This run uses the IHP SG13G2 PDK with a modified .lib file. The gates' delay, capacitance and power values were changed, so the results differ from those of the original IHP SG13G2. The other PDK files (.lef, .gds, wire RC) are unchanged.

===== src/rtl/cdc_fifo_read_scheduler.sv =====
// Read-side pacer for the slow-to-fast audio CDC FIFO: primes to a fill level, then pops one sample per tick.
// Optional CDC_SCHED_UNDERRUN_MUTE_EN: output zero instead of repeating the last sample on underrun.
module cdc_fifo_read_scheduler #(
    parameter int PKT_WIDTH      = 16,
    parameter int TICK_DIV       = 136,
    parameter int PRIME_TICKS    = 2,
    parameter int UNDERRUN_LIMIT = 4,
    parameter int CNT_WIDTH      = 8
) (
    input  logic                 clk_i,
    input  logic                 rst_i,
    input  logic                 enable_i,
    input  logic                 fifoEmpty_i,
    input  logic [PKT_WIDTH-1:0] fifoPkt_i,
    output logic                 rdEN_o,
    output logic [PKT_WIDTH-1:0] sample_o,
    output logic                 sampleValid_o,
    output logic [1:0]           state_o,
    output logic [CNT_WIDTH-1:0] underrunCnt_o
);

    // state | meaning
    // IDLE  | disabled, counters parked, no pops
    // PRIME | letting the FIFO fill until PRIME_TICKS non-empty ticks in a row
    // RUN   | one pop and one sample strobe per tick
    // DRAIN | popping on alternate cycles until the FIFO reports empty
    typedef enum logic [1:0] {
        IDLE  = 2'b00,
        PRIME = 2'b01,
        RUN   = 2'b10,
        DRAIN = 2'b11
    } state_t;

    localparam int TW = $clog2(TICK_DIV);
    localparam int PW = $clog2(PRIME_TICKS + 1);
    localparam int UW = $clog2(UNDERRUN_LIMIT + 1);
    localparam logic [TW-1:0] TICK_LAST  = TW'(TICK_DIV - 1);
    localparam logic [PW-1:0] PRIME_DONE = PW'(PRIME_TICKS);
    localparam logic [UW-1:0] UNDER_MAX  = UW'(UNDERRUN_LIMIT);

    state_t                state, nextState;
    logic [TW-1:0]         tickCnt, tickNext;
    logic                  tick_c;
    logic [PW-1:0]         primeCnt, primeNext, primeInc;
    logic [UW-1:0]         consecCnt, consecNext, consecInc;
    logic                  rdENNext, validNext;
    logic [PKT_WIDTH-1:0]  sampleNext;
    logic [CNT_WIDTH-1:0]  underrunNext;

    assign tick_c  = (state == PRIME || state == RUN) && (tickCnt == TICK_LAST);
    assign state_o = state;

    always_comb begin
        tickNext = tickCnt + TW'(1);
        if (state == IDLE || state == DRAIN || tick_c) begin
            tickNext = '0;
        end
    end

    always_comb begin
        nextState    = state;
        primeNext    = primeCnt;
        consecNext   = consecCnt;
        rdENNext     = 1'b0;
        validNext    = 1'b0;
        sampleNext   = sample_o;
        underrunNext = underrunCnt_o;
        primeInc     = primeCnt + PW'(1);
        consecInc    = consecCnt + UW'(1);
        case (state)
            IDLE: begin
                primeNext = '0;
                if (enable_i) nextState = PRIME;
            end
            PRIME: begin
                if (!enable_i) begin
                    nextState = DRAIN;
                end else if (tick_c) begin
                    if (fifoEmpty_i) begin
                        primeNext = '0;
                    end else begin
                        primeNext = primeInc;
                        if (primeInc == PRIME_DONE) begin
                            nextState  = RUN;
                            consecNext = '0;
                        end
                    end
                end
            end
            RUN: begin
                // disable wins over a coincident tick: no pop, no strobe
                if (!enable_i) begin
                    nextState = DRAIN;
                end else if (tick_c) begin
                    validNext = 1'b1;
                    if (!fifoEmpty_i) begin
                        rdENNext   = 1'b1;
                        sampleNext = fifoPkt_i;
                        consecNext = '0;
                    end else begin
`ifdef CDC_SCHED_UNDERRUN_MUTE_EN
                        sampleNext = '0;
`else
                        sampleNext = sample_o;
`endif
                        if (underrunCnt_o != '1) underrunNext = underrunCnt_o + CNT_WIDTH'(1);
                        consecNext = consecInc;
                        if (consecInc == UNDER_MAX) begin
                            nextState = PRIME;
                            primeNext = '0;
                        end
                    end
                end
            end
            DRAIN: begin
                // skip a cycle after each pop so the empty flag can catch up
                primeNext = '0;
                rdENNext  = !fifoEmpty_i && !rdEN_o;
                if (fifoEmpty_i && !rdEN_o) nextState = IDLE;
            end
            default: nextState = IDLE;
        endcase
    end

    always_ff @(posedge clk_i) begin
        if (rst_i) begin
            state         <= IDLE;
            tickCnt       <= '0;
            primeCnt      <= '0;
            consecCnt     <= '0;
            rdEN_o        <= 1'b0;
            sampleValid_o <= 1'b0;
            sample_o      <= '0;
            underrunCnt_o <= '0;
        end else begin
            state         <= nextState;
            tickCnt       <= tickNext;
            primeCnt      <= primeNext;
            consecCnt     <= consecNext;
            rdEN_o        <= rdENNext;
            sampleValid_o <= validNext;
            sample_o      <= sampleNext;
            underrunCnt_o <= underrunNext;
        end
    end

endmodule


===== config.mk =====
export PLATFORM = ihp-sg13g2
export DESIGN_NAME = cdc_fifo_read_scheduler
export DESIGN_NICKNAME = d
export VERILOG_FILES = /design/src/rtl/cdc_fifo_read_scheduler.sv
export SDC_FILE = /design/constraint.sdc
export NUM_CORES = 1
export LEC_CHECK = 0
export BUFFER_PORTS_ARGS = -buffer_cell sg13g2_buf_2
export CAP_MARGIN = 0
export CELL_PAD_IN_SITES_DETAIL_PLACEMENT = 1
export CELL_PAD_IN_SITES_GLOBAL_PLACEMENT = 1
export CORE_ASPECT_RATIO = 0.7
export CORE_UTILIZATION = 43
export CTS_CLUSTER_DIAMETER = 120
export DETAILED_ROUTE_END_ITERATION = 10
export HOLD_SLACK_MARGIN = 0.02
export LIB_FILES = /design/modified/sg13g2_stdcell_typ_1p20V_25C.lib
export PLACE_DENSITY_LB_ADDON = 0.1
export SYNTH_ARGS = -nofsm -noshare
export SYNTH_HDL_FRONTEND = slang
export SYNTH_SLANG_ARGS = --single-unit
export TNS_END_PERCENT = 100

===== constraint.sdc =====
create_clock -name clk_i -period 2.2 [get_ports clk_i]
set_input_delay 0.11 -clock clk_i [delete_from_list [all_inputs] [get_ports clk_i]]
set_output_delay 0.11 -clock clk_i [all_outputs]
set_load 0.01 [all_outputs]

===== ihp-sg13g2_excerpts/config.mk =====
# From ihp-sg13g2/config.mk (excerpt)
# The design's config.mk overrides what is set with ?=.
export DONT_USE_CELLS += \
sg13g2_lgcp_1 \
sg13g2_sighold \
sg13g2_slgcp_1 \
sg13g2_dfrbp_2
export CORE_MARGIN ?= 17.5
export PLACE_DENSITY ?= 0.65
export MIN_ROUTING_LAYER    ?= Metal2
export MAX_ROUTING_LAYER    ?= Metal5

===== ihp-sg13g2_excerpts/tech.lef =====
# From ihp-sg13g2/lef/sg13g2_tech.lef (excerpt)
LAYER Metal2
  TYPE ROUTING ;
  DIRECTION VERTICAL ;
  PITCH 0.48 ;
  WIDTH 0.20 ;
END Metal2
LAYER Metal3
  TYPE ROUTING ;
  DIRECTION HORIZONTAL ;
  PITCH 0.42 ;
  WIDTH 0.20 ;
END Metal3
LAYER Metal4
  TYPE ROUTING ;
  DIRECTION VERTICAL ;
  PITCH 0.48 ;
  WIDTH 0.20 ;
END Metal4
LAYER Metal5
  TYPE ROUTING ;
  DIRECTION HORIZONTAL ;
  PITCH 0.42 ;
  WIDTH 0.20 ;
END Metal5
# From ihp-sg13g2/lef/sg13g2_stdcell.lef (excerpt)
SITE CoreSite
  CLASS CORE ;
  SIZE 0.48 BY 3.78 ;
END CoreSite

===== ihp-sg13g2_excerpts/setRC.tcl =====
# From ihp-sg13g2/setRC.tcl (excerpt)
# kohm/um and pF/um, for estimates until the routed wires are extracted.
set_layer_rc -layer Metal2 -resistance 2.53519E-03 -capacitance 1.69121E-04
set_layer_rc -layer Metal3 -resistance 1.54329E-03 -capacitance 1.82832E-04
set_layer_rc -layer Metal4 -resistance 6.31424E-04 -capacitance 1.66454E-04
set_layer_rc -layer Metal5 -resistance 6.84051E-04 -capacitance 8.57431E-05
set_wire_rc -signal -resistance 2.07259E-03 -capacitance 1.73072E-04
set_wire_rc -clock -resistance 2.48603E-03 -capacitance 1.44812E-04

===== ihp-sg13g2_excerpts/modified/cells.lib =====
/* Modified .lib (not the original IHP SG13G2 values) */
/* Excerpt of the modified library that the flow read. Cells: for some kinds of gate, the type with
   the most total area after synthesis (run 1). Some cells of the worst setup path after layout (run
   1) are included. Some of that path's arcs have their delay table, with only the index points near
   the path's slews and loads. The other tables are samples, cut to their first index points.
   Everything else is left out. */
/* /design/modified/sg13g2_stdcell_typ_1p20V_25C.lib (modified) */
library (sg13g2_stdcell_typ_1p20V_25C) {
  delay_model : table_lookup;
  capacitive_load_unit (1,pf);
  leakage_power_unit : "1pW";
  time_unit : "1ns";
  voltage_unit : "1V";
  nom_voltage : 1.2;
  power_lut_template (POWER_7x7ds1) {
    variable_1 : input_transition_time;
    variable_2 : total_output_net_capacitance;
  }
  lu_table_template (TIMING_DELAY_7x7ds1) {
    variable_1 : input_net_transition;
    variable_2 : total_output_net_capacitance;
  }
  power_lut_template (passive_POWER_7x1ds1) {
    variable_1 : input_transition_time;
  }
  cell (sg13g2_a21oi_1) {
    area : 9.072;
    cell_leakage_power : 146.531;
    pin (Y) {
      direction : "output";
      function : "!((A1*A2)+B1)";
      max_capacitance : 0.3;
      timing () {
        related_pin : "A1";
        timing_sense : negative_unate;
        timing_type : combinational;
        cell_rise (TIMING_DELAY_7x7ds1) {
          index_1 ("0.0186, 0.0966");
          index_2 ("0.001, 0.0234, 0.039");
          values ( \
            "0.0816237, 0.310943, 0.467601", \
            "0.126407, 0.367422, 0.524817" \
          );
        }
      }
      internal_power () {
        related_pin : "B1";
        rise_power (POWER_7x7ds1) {
          index_1 ("0.0186, 0.0966");
          index_2 ("0.001, 0.0234, 0.039");
          values ( \
            "0.00185202, 0.00222153, 0.00218744", \
            "0.00180293, 0.00201601, 0.00205567" \
          );
        }
      }
    }
    pin (A1) {
      direction : "input";
      capacitance : 0.00340573;
    }
    pin (A2) {
      direction : "input";
      capacitance : 0.00344592;
    }
    pin (B1) {
      direction : "input";
      capacitance : 0.00325247;
    }
  }
  cell (sg13g2_and4_1) {
    area : 14.5152;
    cell_leakage_power : 142.794;
    pin (X) {
      direction : "output";
      function : "(A*B*C*D)";
      max_capacitance : 0.3;
      timing () {
        related_pin : "D";
        timing_sense : positive_unate;
        timing_type : combinational;
        cell_rise (TIMING_DELAY_7x7ds1) {
          index_1 ("0.0966, 0.174");
          index_2 ("0.001, 0.0234");
          values ( \
            "0.298362, 0.446509", \
            "0.334902, 0.484911" \
          );
        }
      }
    }
    pin (A) {
      direction : "input";
      capacitance : 0.00241717;
    }
    pin (B) {
      direction : "input";
      capacitance : 0.00254571;
    }
    pin (C) {
      direction : "input";
      capacitance : 0.00254101;
    }
    pin (D) {
      direction : "input";
      capacitance : 0.00254913;
    }
  }
  cell (sg13g2_and4_2) {
    area : 16.3296;
    pin (X) {
      direction : "output";
      function : "(A*B*C*D)";
      max_capacitance : 0.6;
      timing () {
        related_pin : "C";
        timing_sense : positive_unate;
        timing_type : combinational;
        cell_rise (TIMING_DELAY_7x7ds1) {
          index_1 ("0.0966, 0.174, 0.3294");
          index_2 ("0.001, 0.0468");
          values ( \
            "0.343723, 0.520719", \
            "0.385425, 0.564468", \
            "0.453416, 0.63818" \
          );
        }
      }
    }
    pin (A) {
      direction : "input";
      capacitance : 0.00242114;
    }
    pin (B) {
      direction : "input";
      capacitance : 0.00254243;
    }
    pin (C) {
      direction : "input";
      capacitance : 0.0025402;
    }
    pin (D) {
      direction : "input";
      capacitance : 0.00254704;
    }
  }
  cell (sg13g2_buf_1) {
    area : 7.2576;
    cell_leakage_power : 151.134;
    pin (X) {
      direction : "output";
      function : "A";
      max_capacitance : 0.3;
      timing () {
        related_pin : "A";
        timing_sense : positive_unate;
        timing_type : combinational;
        cell_rise (TIMING_DELAY_7x7ds1) {
          index_1 ("0.0186, 0.0966, 0.174");
          index_2 ("0.001, 0.0234, 0.039");
          values ( \
            "0.0626231, 0.145297, 0.200203", \
            "0.104548, 0.188027, 0.243023", \
            "0.130773, 0.215182, 0.270072" \
          );
        }
      }
    }
    pin (A) {
      direction : "input";
      capacitance : 0.00219549;
    }
  }
  cell (sg13g2_dfrbpq_1) {
    area : 48.9888;
    cell_leakage_power : 393.097;
    pin (Q) {
      direction : "output";
      function : "IQ";
      max_capacitance : 0.3;
      timing () {
        related_pin : "CLK";
        timing_sense : non_unate;
        timing_type : rising_edge;
        cell_fall (TIMING_DELAY_7x7ds1) {
          index_1 ("0.0186, 0.0966");
          index_2 ("0.0234, 0.039");
          values ( \
            "0.374321, 0.436278", \
            "0.441867, 0.504069" \
          );
        }
      }
    }
    pin (CLK) {
      direction : "input";
      capacitance : 0.00265889;
      internal_power () {
        rise_power (passive_POWER_7x1ds1) {
          index_1 ("0.0186, 0.0966");
          values ( \
            "0.0131457, 0.012686" \
          );
        }
      }
    }
    pin (D) {
      direction : "input";
      capacitance : 0.00136284;
    }
    pin (RESET_B) {
      direction : "input";
      capacitance : 0.00488319;
    }
    ff (IQ,IQN) {
      clear : "RESET_B'";
      clocked_on : "CLK";
      next_state : "D";
    }
  }
  cell (sg13g2_inv_1) {
    area : 5.4432;
    cell_leakage_power : 64.8933;
    pin (Y) {
      direction : "output";
      function : "!(A)";
      max_capacitance : 0.3;
      timing () {
        related_pin : "A";
        timing_sense : negative_unate;
        timing_type : combinational;
        cell_rise (TIMING_DELAY_7x7ds1) {
          index_1 ("0.0186, 0.0966");
          index_2 ("0.001, 0.0234");
          values ( \
            "0.0324922, 0.134137", \
            "0.0629368, 0.201259" \
          );
        }
      }
    }
    pin (A) {
      direction : "input";
      capacitance : 0.00387106;
    }
  }
  cell (sg13g2_nand2_1) {
    area : 7.2576;
    cell_leakage_power : 113.744;
    pin (Y) {
      direction : "output";
      function : "!(A*B)";
      max_capacitance : 0.3;
      timing () {
        related_pin : "A";
        timing_sense : negative_unate;
        timing_type : combinational;
        cell_rise (TIMING_DELAY_7x7ds1) {
          index_1 ("0.0186, 0.0966, 0.174");
          index_2 ("0.001, 0.0234, 0.039");
          values ( \
            "0.0211277, 0.0807801, 0.120989", \
            "0.0406462, 0.120447, 0.162091", \
            "0.0503867, 0.151876, 0.198494" \
          );
        }
      }
      internal_power () {
        related_pin : "B";
        rise_power (POWER_7x7ds1) {
          index_1 ("0.0186, 0.0966, 0.174");
          index_2 ("0.001, 0.0234");
          values ( \
            "0.00209078, 0.00224892", \
            "0.00192727, 0.00210301", \
            "0.00205197, 0.00203692" \
          );
        }
      }
    }
    pin (A) {
      direction : "input";
      capacitance : 0.00386715;
    }
    pin (B) {
      direction : "input";
      capacitance : 0.00399068;
    }
  }
  cell (sg13g2_nor2_1) {
    area : 7.2576;
    cell_leakage_power : 76.2896;
    pin (Y) {
      direction : "output";
      function : "!(A+B)";
      max_capacitance : 0.3;
    }
    pin (A) {
      direction : "input";
      capacitance : 0.00270621;
    }
    pin (B) {
      direction : "input";
      capacitance : 0.00259796;
    }
  }
  cell (sg13g2_nor3_1) {
    area : 9.072;
    pin (Y) {
      direction : "output";
      function : "!(A+B+C)";
      max_capacitance : 0.3;
      timing () {
        related_pin : "C";
        timing_sense : negative_unate;
        timing_type : combinational;
        cell_fall (TIMING_DELAY_7x7ds1) {
          index_1 ("0.0186, 0.0966, 0.174");
          index_2 ("0.001, 0.0234, 0.039");
          values ( \
            "0.0272051, 0.08357, 0.121424", \
            "0.0540627, 0.136165, 0.177472", \
            "0.0681837, 0.175317, 0.223831" \
          );
        }
      }
    }
    pin (A) {
      direction : "input";
      capacitance : 0.00267977;
    }
    pin (B) {
      direction : "input";
      capacitance : 0.00268981;
    }
    pin (C) {
      direction : "input";
      capacitance : 0.0025799;
    }
  }
  cell (sg13g2_o21ai_1) {
    area : 9.072;
    cell_leakage_power : 126.64;
    pin (Y) {
      direction : "output";
      function : "!((A1+A2)*B1)";
      max_capacitance : 0.3;
      timing () {
        related_pin : "A1";
        timing_sense : negative_unate;
        timing_type : combinational;
        cell_rise (TIMING_DELAY_7x7ds1) {
          index_1 ("0.0186, 0.0966, 0.174");
          index_2 ("0.001, 0.0234, 0.039");
          values ( \
            "0.0668415, 0.223627, 0.330984", \
            "0.0953483, 0.256032, 0.363672", \
            "0.113884, 0.283765, 0.391799" \
          );
        }
      }
    }
    pin (A1) {
      direction : "input";
      capacitance : 0.00414701;
    }
    pin (A2) {
      direction : "input";
      capacitance : 0.00410894;
    }
    pin (B1) {
      direction : "input";
      capacitance : 0.00394784;
    }
  }
  cell (sg13g2_or2_1) {
    area : 9.072;
    pin (X) {
      direction : "output";
      function : "(A+B)";
      max_capacitance : 0.3;
      timing () {
        related_pin : "B";
        timing_sense : positive_unate;
        timing_type : combinational;
        cell_fall (TIMING_DELAY_7x7ds1) {
          index_1 ("0.0966, 0.174");
          index_2 ("0.001, 0.0234, 0.039");
          values ( \
            "0.175786, 0.273595, 0.327505", \
            "0.209561, 0.309628, 0.363885" \
          );
        }
      }
    }
    pin (A) {
      direction : "input";
      capacitance : 0.00232062;
    }
    pin (B) {
      direction : "input";
      capacitance : 0.00215929;
    }
  }
  cell (sg13g2_or4_1) {
    area : 14.5152;
    cell_leakage_power : 84.3941;
    pin (X) {
      direction : "output";
      function : "(A+B+C+D)";
      max_capacitance : 0.3;
    }
    pin (A) {
      direction : "input";
      capacitance : 0.00243258;
    }
    pin (B) {
      direction : "input";
      capacitance : 0.00234732;
    }
    pin (C) {
      direction : "input";
      capacitance : 0.00231653;
    }
    pin (D) {
      direction : "input";
      capacitance : 0.00223935;
    }
  }
  cell (sg13g2_tiehi) {
    area : 7.2576;
    cell_leakage_power : 87.6798;
    pin (L_HI) {
      direction : "output";
      function : "1";
    }
  }
  cell (sg13g2_xnor2_1) {
    area : 14.5152;
    cell_leakage_power : 196.715;
    pin (Y) {
      direction : "output";
      function : "!(A^B)";
      max_capacitance : 0.3;
      timing () {
        related_pin : "A";
        timing_sense : non_unate;
        timing_type : combinational;
        cell_rise (TIMING_DELAY_7x7ds1) {
          index_1 ("0.0186, 0.0966");
          index_2 ("0.001, 0.0234");
          values ( \
            "0.0859458, 0.294536", \
            "0.129462, 0.345361" \
          );
        }
      }
    }
    pin (A) {
      direction : "input";
      capacitance : 0.00624019;
    }
    pin (B) {
      direction : "input";
      capacitance : 0.00564802;
    }
  }
}

(results with the modified .lib)
# Yosys cells after proc, flatten, opt, wreduce, memory -nomap -nowiden
# Cells that the tools add are included.
[op_classes] n_mux=32 n_eq_ne=23 reduce_logical=18 n_bitwise=3 add_sub_neg=4
[op_table] operator="two-way mux 2 bit" n=17
[op_table] operator="two-way mux 3 bit" n=7
[op_table] operator="adder 8 x 1 -> 8 bit (second input constant)" n=2
[op_table] operator="inequality test 2 bit (second input constant)" n=7
[op_table] operator="inequality test 3 bit (second input constant)" n=4
[op_table] operator="equality test 8 bit (second input constant)" n=1
[op_table] operator="inequality test 8 bit (second input constant)" n=1
[op_table] operator="one-hot mux 2 bit (4 select lines)" n=1
[op_table] operator="AND reduction 8 bit" n=1
[op_table] operator="AND reduction 7 bit" n=1
[op_table] operator="equality test 2 bit (second input constant)" n=3
[op_table] operator="inequality test 2 x 1 -> 1 bit (second input constant)" n=3
[op_table] operator="inequality test 3 x 2 -> 1 bit (second input constant)" n=2
[op_table] operator="one-hot mux 2 bit (3 select lines)" n=1
[op_table] operator="one-hot mux 3 bit (2 select lines)" n=1
[op_table] operator="AND reduction 6 bit" n=1
[op_table] operator="AND reduction 5 bit" n=1
[op_table] operator="two-way mux 1 bit" n=4
[op_table] operator="AND reduction 4 bit" n=1
[op_table] operator="OR reduction 2 bit" n=2
[op_table] operator="adder 3 x 1 -> 3 bit (second input constant)" n=1
[op_table] operator="equality test 3 bit (second input constant)" n=1
[op_table] operator="logical AND 1 bit" n=3
[op_table] operator="logical OR 1 bit" n=3
[op_table] operator="other kinds (8)" n=11
[totals] ff_bits=41 output_inout_bits=28 in_bits=20

# Logic depth before layout (Yosys ltp)
# Gate-level depths: netlist (run 1).
[logic_depth] ltp_word=7 mapped_depth=7 mapped_depth_nobuf=5

# Worst setup path before layout (run 1)
# OpenSTA, ideal clock, no wires.
[synth_path] path_kind="register -> register" from="register state[1] (netlist: state_o[1])" to="register underrunCnt_o[6]" t_arrival_ns=1.791 stages_incl_launch_ff=7 n_path_buf=1 setup_time_ns=0.231 setup_slack_ns=0.178 cell_sequence="dfrbpq_1 -> nor2b_1 -> buf_1 -> and2_1 -> and4_2 -> and4_1 -> nor3_1"
[synth_via] elab_chain_len=4 elab_cells_between_ends=5 classes_between="eq/ne: 2; reduce/logical: 3"
[synth_lines] item="start: declaration" line="41" source="state_t state, nextState;"
[synth_lines] item="start signal: assignment" line="136" source="state <= nextState;"
[synth_lines] item="equality test 2 x 1 -> 1 bit or equality test 2 bit (tied branches)" line="50, 70"
[synth_lines] item="logical OR 1 bit" line="50" source="assign tick_c = (state == PRIME || state == RUN) && (tickCnt == TICK_LAST);"
[synth_lines] item="logical AND 1 bit" line="50"
[synth_lines] item="AND reduction 5 bit (no source line) *"
[synth_lines] item="end signal: assignment" line="143" source="underrunCnt_o <= underrunNext;"
[synth_lines] item="end: declaration" line="19" source="output logic [CNT_WIDTH-1:0] underrunCnt_o"
# Mark *: on every way between the ends. The rest lies on a longest branch, timed or not.
# A chain may end at the register's enable or synchronous reset.

# Worst setup path after layout (run 1)
[layout_path] from="register tickCnt[4]" to="register underrunCnt_o[6]"
[layout_via] elab_chain_len=3
[layout_lines] item="start: declaration" line="42" source="logic [TW-1:0] tickCnt, tickNext;"
[layout_lines] item="start signal: assignment" line="137" source="tickCnt <= tickNext;"
[layout_lines] item="equality test 8 bit" line="50"
[layout_lines] item="logical AND 1 bit" line="50"
[layout_lines] item="AND reduction 5 bit (no source line)"
# No other way between the ends.

# Cells and area after synthesis (run 1), for the excerpt's cell types
[synth_cells_by_type] cell="dfrbpq_1" n=41 total_area_um2=2008.5
[synth_cells_by_type] cell="nand2_1" n=43 total_area_um2=312.1
[synth_cells_by_type] cell="a21oi_1" n=32 total_area_um2=290.3
[synth_cells_by_type] cell="nor2_1" n=20 total_area_um2=145.2
[synth_cells_by_type] cell="nor3_1" n=9 total_area_um2=81.6
[synth_cells_by_type] cell="xnor2_1" n=5 total_area_um2=72.6
[synth_cells_by_type] cell="buf_1" n=9 total_area_um2=65.3
[synth_cells_by_type] cell="o21ai_1" n=6 total_area_um2=54.4
[synth_cells_by_type] cell="inv_1" n=9 total_area_um2=49.0
[synth_cells_by_type] cell="and4_1" n=3 total_area_um2=43.5
[synth_cells_by_type] cell="or4_1" n=3 total_area_um2=43.5
[synth_cells_by_type] cell="and4_2" n=1 total_area_um2=16.3
[synth_cells_by_type] cell="or2_1" n=1 total_area_um2=9.1
[synth_cells_by_type] cell="tiehi" n=1 total_area_um2=7.3
[synth_cells_by_type] cell="other types (14)" n=38 total_area_um2=440.9
[synth_cells_by_type] cell="all cells" n=221 total_area_um2=3639.7

# Slew, load and delay along the final worst setup path (run 1)
# Loads are pin plus wire capacitance. Wire resistance can move a delay away from a plain table lookup.
[layout_launch] path_kind="register -> register" launch_clock_arrival_ns=0.2947
[layout_path_arcs] cell="dfrbpq_1" arc="CLK -> Q" edge_in_out="rise -> fall" input_wire_delay_ns=0.0000 in_slew_ns=0.0542 fanout=5 load_pF=0.0262 arc_delay_ns=0.4162 t_out_ns=0.7110
[layout_path_arcs] cell="or2_1" arc="B -> X" edge_in_out="fall -> fall" input_wire_delay_ns=0.0002 in_slew_ns=0.1541 fanout=4 load_pF=0.0157 arc_delay_ns=0.2662 t_out_ns=0.9774
[layout_path_arcs] cell="nor4_2" arc="B -> Y" edge_in_out="fall -> rise" input_wire_delay_ns=0.0001 in_slew_ns=0.0999 fanout=3 load_pF=0.0168 arc_delay_ns=0.2599 t_out_ns=1.2374
[layout_path_arcs] cell="and4_2" arc="C -> X" edge_in_out="rise -> rise" input_wire_delay_ns=0.0004 in_slew_ns=0.2307 fanout=5 load_pF=0.0234 arc_delay_ns=0.4986 t_out_ns=1.7363
[layout_path_arcs] cell="and4_1" arc="D -> X" edge_in_out="rise -> rise" input_wire_delay_ns=0.0002 in_slew_ns=0.1461 fanout=1 load_pF=0.0032 arc_delay_ns=0.3366 t_out_ns=2.0731
[layout_path_arcs] cell="nor3_1" arc="C -> Y" edge_in_out="rise -> fall" input_wire_delay_ns=0.0000 in_slew_ns=0.0774 fanout=1 load_pF=0.0027 arc_delay_ns=0.0531 t_out_ns=2.1262
[layout_path_end] t_arrival_ns=2.1263 t_required_ns=2.2807 setup_slack_ns=0.1544

(results with the modified .lib)
==> flow_summary.toml, run 1 <==
[worst_setup_path]
start_kind = "flip-flop"
r2r_cells = 5
cp.arrival_ns = 2.13
r2r_end = "underrunCnt_o[6]"
max_stage_delay_ns = 0.50
cp_max_fo = 5
path_cells = "or2_1 -> nor4_2 -> and4_2 -> and4_1 -> nor3_1"
cp-end-kind = "flip-flop"
rrSetupSlack_ns = 0.15
worst_path_max_delay_cell = "and4_2"
cp.required_ns = 2.28
reg2reg_from = "tickCnt[4]"
critPathKind = "reg2reg"

[pwr]
pwr_density_cell_mw_per_mm2 = 367
power.switching_uw = 215
p_comb_share_pct = 3.4
switching_share_pct = 12.8
seq_power_share_pct = 71.3
clock_power_share_pct = 25.2
p_int_uw = 1470
peakVddDrop_mv = 2.85
p_leak_uw = 0.263

[placed_design]
place_area_mm2 = 0.00439
finalWeightedCongestion = 0.482
dp_hpwl_mm = 5.47
port_buffers = 47

[hold_path]
hp-class = "in2reg"
min_from = "fifoPkt_i[2]"
min_delay_path_depth = 3
hold_path_end = "sample_o[2]"

[finish]
utilization_pct = 58.6
final_common_cell = "buf_2"
finish.instance_area_mm2 = 0.00460
area.growth.synth_to_final_pct = 26.5
antenna-diode-count = 0
drive_gt1_share_pct = 20.9
layout_common_cells = "56 x buf_2, 43 x nand2_1, 41 x dfrbpq_1, 41 x tiehi, 32 x a21oi_1"
nets = 345

[grt]
grt_overflow = 0
grt.metal4_usage_pct = 0
antenna_found_initial = 0
grt_most_used_layer = "Metal2"
gr-usage-metal2_pct = 15.7
grt_first_pass_wirelength_mm = 11.4
grt_pass1_vias = 1873
track_usage_pct = 6.25
metal3_usage_pct = 10.1
grt_max_degree = 9

[synth]
ys_top_cells_by_area = "dfrbpq_1 55%, nand2_1 8.6%, a21oi_1 8.0%, nor2_1 4.0%, nor3_1 2.2%"
ys_ff_latch = 41
synth.cell_area_mm2 = 0.00364
postSynthAreaPerCell_um2 = 16.5
syn_inst = 221
synth.distinct_cells = 28
synth_top_area_share_pct = 55.2
synth_top_area_cell = "dfrbpq_1"
yosys_warnings = 1
ys_seq_area_share_pct = 55.2
ys.flop_type = "dfrbpq_1"

[clock_network]
clkTransAtPathRegs_ns = 0.06
cts-root-buf = "buf_4"
cts_buffers = 9
tritoncts = "done"
cts_buffer_depth = 2
worstSkewPairLatency_ns = 0.30
cts.sinks = 41
cts-htree-levels = 3

[timing]
skew_ns = 0.00981
drv_fanout = 0
period_share_pct = 93.0
final-setup-viol-count = 0
relSlewSlack_pct = 80.7
final.min_clock_period_ns = 2.05
final_max_slew_viol_count = 0
whs_ns = 0.0639
rsz0062_at_grt = "yes"
fmax_ghz = 0.489
finalHoldViolCount = 0
worst_slew_pin_slew_ns = 0.484

[die]
rows = 19
start_util_pct = 46.3
dieWidth_um = 145
die_y_um = 112
die_area_mm2 = 0.0162
n_tap_cell = 0
ios = 48
core-area_mm2 = 0.00786

[flow_run]
max_cap_viol_count = 0

[route]
antenna_left = 0
drt-pass1-iter-count = 4
drc = 0
drt_iter0_markers = 77
wl_per_cell_um = 21.3
viasPerCell = 5.22
vias = 1721
postRouteWirelength_mm = 7.02

[run_status]
outcome = "finished, final reports clean"
timing repair:
action / in CTS / in global routing
setup buffers: 0 / 2
hold buffers: 0 / 0
gates resized for setup: 0 / 0
setup endpoints to repair: 0 / 13
worst max-delay path, delay by kind of cell, from the launching register on:
kind	cells	cell delay, ns
AND/OR/NAND/NOR	5	1.42
flip-flops	1	0.42
stage by stage:
stage / instances / setup TNS, ns / setup WS, ns / total power [µW]
after CTS: 328 / 0 / 0.0780 / 1700
after detailed placement: 312 / 0 / 0.149 / 1280
final: 330 / 0 / 0.154 / 1690
after global routing: 330 / -0.00122 / -0.00122 / 1740
after floorplan: 261 / 0 / 0.178 / 1260
after global placement: 312 / 0 / 0.179 / 1280
flip-flops by register name, indices dropped and copies added, names as in the netlist:
| name | cells |
|---|---|
| sample_o | 16 |
| tickCnt | 8 |
| underrunCnt_o | 8 |
| consecCnt | 3 |
| primeCnt | 2 |
| state_o | 2 |
| rdEN_o | 1 |
| sampleValid_o | 1 |
synth_stat cells, types with 3 or more instances:
cell type and instances:
nand2_1 43, dfrbpq_1 41, a21oi_1 32, nor2_1 20, buf_1 9, inv_1 9
nor3_1 9, nand4_1 7, o21ai_1 6, xnor2_1 5, xor2_1 5, nand2b_1 4
nor4_1 4, a21o_1 3, and4_1 3, nand3_1 3, or4_1 3
layer usage:
layer,part of all wire (%),wire (µm)
Metal2,54,3760
Metal3,46,3230
Metal4,0.33,23
Metal5,0,0
kinds of logic (layout without fill, tap and decap cells):
family	Yosys count	in the layout	share of synthesized area, %
AO/OA/AOI/OAI	41	41	10.5
other	1	41	0.199
XOR/XNOR	10	10	3.99
buffers and inverters	19	88	3.39
flip-flops	41	41	55.2
AND/OR/NAND/NOR	109	109	26.7
power by group through the flow:
stage / Clock, µW / Sequential (µW) / Combinational [µW]
final: 426 / 1200 / 58.2
after global routing: 470 / 1200 / 65.8
after CTS: 438 / 1200 / 57.3
after detailed placement: 0 / 1220 / 57.0
after global placement: 0 / 1220 / 56.7
after floorplan: 0 / 1220 / 30.4
layout make-up:
class / instances / area [µm²]
Fill cell: 549 / 3260
Sequential cell: 41 / 2010
Multi-Input combinational cell: 160 / 1500
Timing Repair Buffer: 63 / 553
Tie cell: 41 / 298
Clock buffer: 16 / 194
Inverter: 9 / 49.0
worst max-delay path by stage:
stage,startpoint,end,slack (ns),cells after the start
floorplan,state_o[1],underrunCnt_o[6],0.18,6
global placement,tickCnt[4],underrunCnt_o[6],0.18,5
detailed placement,tickCnt[4],underrunCnt_o[6],0.15,5
CTS,tickCnt[4],sample_o[7],0.08,6
global route,tickCnt[4],underrunCnt_o[6],-0.001,5
finish,tickCnt[4],underrunCnt_o[6],0.15,5
No activity file was read; power rests on OpenSTA's default activity.
==> run 2, diff against run 1 <==
CORE_UTILIZATION = 35   (was 43)
(results with the modified .lib)
==> flow_summary.toml, run 2 (synthesized netlist as in run 1, its figures left out) <==
[finish]
drive_gt1_share_pct = 20.5
final_common_cell = "buf_2"
finish.instance_area_mm2 = 0.00461
largestRegisters = "sample_o (16), tickCnt (8), underrunCnt_o (8)"
area.growth.synth_to_final_pct = 26.7
nets = 347
regMostFlops = "sample_o"
layout_common_cells = "56 x buf_2, 43 x nand2_1, 41 x dfrbpq_1, 41 x tiehi, 32 x a21oi_1"
largest_register_ffs = 16
antenna-diode-count = 0

[route]
drt_iter0_markers = 63
viasPerCell = 5.16
drt-pass1-iter-count = 4
drc = 0
wl_per_cell_um = 22.2
antenna_left = 0
vias = 1714
postRouteWirelength_mm = 7.37

[pwr]
clock_power_share_pct = 25.1
p_leak_uw = 0.477
power.switching_uw = 214
seq_power_share_pct = 71.3
pwr_density_cell_mw_per_mm2 = 366
p_comb_share_pct = 3.7
p_int_uw = 1470
peakVddDrop_mv = 4.26
switching_share_pct = 12.7

[die]
n_tap_cell = 0
ios = 48
die_y_um = 120
rows = 22
dieWidth_um = 157
core-area_mm2 = 0.0101
die_area_mm2 = 0.0189
start_util_pct = 36.0

[timing]
drv_fanout = 0
finalSetupTns_ns = 0
fmax_ghz = 0.501
relSlewSlack_pct = 80.4
whs_ns = 0.0655
period_share_pct = 90.8
final.min_clock_period_ns = 2.00
final_max_slew_viol_count = 0
rsz0062_at_grt = "no"
finalHoldViolCount = 0
worst_slew_pin_slew_ns = 0.491
skew_ns = 0.00625
final-setup-viol-count = 0

[worst_setup_path]
start_kind = "flip-flop"
cp_max_fo = 8
r2r_cells = 6
cp.required_ns = 2.24
cp-end-kind = "flip-flop"
cp.arrival_ns = 2.04
critPathKind = "reg2reg"

[flow_run]
max_cap_viol_count = 0

[placed_design]
finalWeightedCongestion = 0.466
place_area_mm2 = 0.00441
port_buffers = 47
dp_hpwl_mm = 5.86

[clock_network]
clkTransAtPathRegs_ns = 0.06
cts-root-buf = "buf_4"
cts_setup_buffers = 0
cts_buffer_depth = 2
tritoncts = "done"
worstSkewPairLatency_ns = 0.30
cts.sinks = 41
cts-hold-fix-buffers = 0
cts-htree-levels = 3
cts_buffers = 9

[grt]
track_usage_pct = 5.51
antenna_found_initial = 0
grt_max_degree = 9
grt_pass1_vias = 1900
grt_overflow = 0
grt_first_pass_wirelength_mm = 11.6

[run_status]
outcome = "finished, final reports clean"

[hold_path]
hp-class = "in2reg"
min_delay_path_depth = 3
[run 2: cell types whose count changed in the layout (fill, tap and decap cells not counted)]
cell	previous run	this run
buf_1	13	16
buf_4	10	9
[run 2: area by class of cell]
| type | count | area (µm²) |
|---|---|---|
| Clock buffer | 16 | 194 |
| Sequential cell | 41 | 2010 |
| Inverter | 9 | 49.0 |
| Tie cell | 41 | 298 |
| Fill cell | 717 | 5490 |
| Multi-Input combinational cell | 160 | 1500 |
| Timing Repair Buffer | 65 | 561 |
[run 2: final timing paths]
path         slack (ns)          from      endpoint
max                0.20    tickCnt[4]  sample_o[14]
min                0.07  fifoPkt_i[5]   sample_o[5]
min reg2reg        0.55   sample_o[0]   sample_o[0]
max reg2reg        0.20    tickCnt[4]  sample_o[14]
[run 2: power groups by stage]
stage,combinational (µW),sequential (µW),clock [µW]
4_1_cts,61.9,1200,436
3_3_place_gp,60.9,1220,0
6_report,62.2,1200,423
3_5_place_dp,61.7,1220,0
5_1_grt,71.0,1200,473
2_1_floorplan,30.4,1220,0
[run 2: worst max-delay path, cell delays in order (launching register included)]
cell	delay, ns
dfrbpq_1	0.40
or2_1	0.26
or4_1	0.49
nor3_2	0.14
buf_2	0.23
nand2_1	0.09
a21oi_1	0.13
[run 2: through the flow]
stage          power, µW  utilization (%)  setup slack [ns]  std cells
2_1_floorplan       1260                -             0.178        261
3_3_place_gp        1280             43.7             0.217        316
3_5_place_dp        1290             43.7             0.116        316
4_1_cts             1700             45.6            0.0809        332
5_1_grt             1750             45.7            0.0493        332
6_report            1690             45.7             0.202        332
[run 2: what timing repair did]
action / 4_1_cts / 5_1_grt
endpoints found under the setup margin: 0 / 8
gates resized for setup: 0 / 1
endpoints found under the hold margin: 0 / 0
[run 2: layer usage]
layer,GRT usage (%),routed length (µm),share of wire (%),up-vias
Metal5,0,0,0,-
Metal4,0,31,0.42,0
Metal3,9.42,3510,48,8
Metal2,13.0,3820,52,740
Metal1,-,-,-,966
==> run 3, diff against run 2 <==
CORE_MARGIN = 24   (was default)
(results with the modified .lib)
==> flow_summary.toml, run 3 (synthesized netlist as in run 1, its figures left out) <==
[run_status]
outcome = "finished, final reports clean"

[timing]
relSlewSlack_pct = 82.4
period_share_pct = 92.3
finalHoldViolCount = 0
final.min_clock_period_ns = 2.03
final-setup-viol-count = 0
fmax_ghz = 0.492
skew_ns = 0.00227
worst_slew_pin_slew_ns = 0.442
final_max_slew_viol_count = 0
finalSetupTns_ns = 0
fin_ws_ns = 0.169
drv_fanout = 0
rsz0062_at_grt = "no"

[grt]
grt_max_degree = 9
grt_first_pass_wirelength_mm = 12.1
antenna_found_initial = 0
grt_pass1_vias = 1944
track_usage_pct = 4.75
grt_overflow = 0

[finish]
regMostFlops = "sample_o"
layout_common_cells = "56 x buf_2, 43 x nand2_1, 41 x dfrbpq_1, 41 x tiehi, 32 x a21oi_1"
layout.cells.non_filler = 334
finish.instance_area_mm2 = 0.00462
nets = 349
largest_register_ffs = 16
final_common_cell = "buf_2"
drive_gt1_share_pct = 20.4
largestRegisters = "sample_o (16), tickCnt (8), underrunCnt_o (8)"
antenna-diode-count = 0
area.growth.synth_to_final_pct = 27.1

[clock_network]
cts_resized = 0
clkTransAtPathRegs_ns = 0.05
cts-htree-levels = 3
cts.sinks = 41
tritoncts = "done"
cts-hold-fix-buffers = 0
cts-root-buf = "buf_4"
cts_buffers = 9
worstSkewPairLatency_ns = 0.29
cts_buffer_depth = 2
cts_setup_buffers = 0

[pwr]
p_int_uw = 1470
switching_share_pct = 12.3
peakVddDrop_mv = 3.51
clock_power_share_pct = 24.8
p_comb_share_pct = 3.6
pwr_density_cell_mw_per_mm2 = 364
power.switching_uw = 207
p_leak_uw = 0.425
seq_power_share_pct = 71.6

[worst_setup_path]
cp_max_fo = 5
path_cells = "nand4_1 -> or4_1 -> buf_1 -> or4_1 -> xor2_1 -> nor2_1"
cp.required_ns = 2.28
cp-end-kind = "flip-flop"
cpMostUsedCell = "or4_1"
start_kind = "flip-flop"
worst_path_max_delay_cell = "dfrbpq_1"
cp.arrival_ns = 2.11
max_stage_delay_ns = 0.44
critPathKind = "reg2reg"

[route]
drt-pass1-iter-count = 4
postRouteWirelength_mm = 7.64
viasPerCell = 5.26
antenna_left = 0
wl_metal3_mm = 3.48
wl_per_cell_um = 22.9
wl_metal4_um = 104
drt_iter0_markers = 66
vias = 1756
drc = 0
metal2_length_mm = 4.06

[placed_design]
dp_hpwl_mm = 6.22
dp_cells = 316
dp_slack_ns = 0.204
port_buffers = 47
finalWeightedCongestion = 0.504
place_area_mm2 = 0.00442

[die]
n_tap_cell = 0
die_area_mm2 = 0.0226
dieWidth_um = 170
die_y_um = 133
ios = 48
rows = 21
start_util_pct = 37.8
core-area_mm2 = 0.00964

[hold_path]
hp-class = "in2reg"

[flow_run]
max_cap_viol_count = 0
[run 3: metal layers]
layer | vias up | share of wire [%] | GRT usage, %
Metal5 | - | 0 | 0
Metal4 | 0 | 1.4 | 0
Metal3 | 18 | 46 | 8.15
Metal2 | 768 | 53 | 11.2
Metal1 | 970 | - | -
[run 3: layout make-up]
cell class,count,area [µm²]
clock buffer,16,194
fill,710,5020
sequential,41,2010
tie,41,298
timing repair buffer,67,575
inverter,9,49.0
multi-input combinational,160,1500
[run 3: worst max-delay path, delay by kind of cell (launching register included)]
kind | cells | cell delay [ns]
AND/OR/NAND/NOR | 4 | 1.03
buffers and inverters | 1 | 0.17
XOR/XNOR | 1 | 0.18
flip-flops | 1 | 0.44
[run 3: worst paths after layout]
check	startpoint	end	slack [ns]	cells past startpoint
setup / recovery	tickCnt[1]	underrunCnt_o[2]	0.17	6
setup reg to reg	tickCnt[1]	underrunCnt_o[2]	0.17	6
hold reg to reg	sample_o[12]	sample_o[12]	0.54	2
hold / removal	fifoPkt_i[4]	sample_o[4]	0.07	3
[run 3: stage by stage]
stage	power (µW)	hold slack, ns	utilization, %
final	1680	0.0651	48.0
after global routing	1740	0.0330	48.0
after CTS	1700	0.0539	47.8
after detailed placement	1280	0.383	45.8
after global placement	1280	0.376	45.8
after floorplan	1260	0.242	-
[run 3: power by group through the flow]
stage	logic (µW)	clock network (µW)	registers, µW
global route	69.0	468	1200
floorplan	30.4	0	1220
finish	60.9	417	1200
CTS	60.4	433	1200
global placement	59.5	0	1220
detailed placement	60.2	0	1220
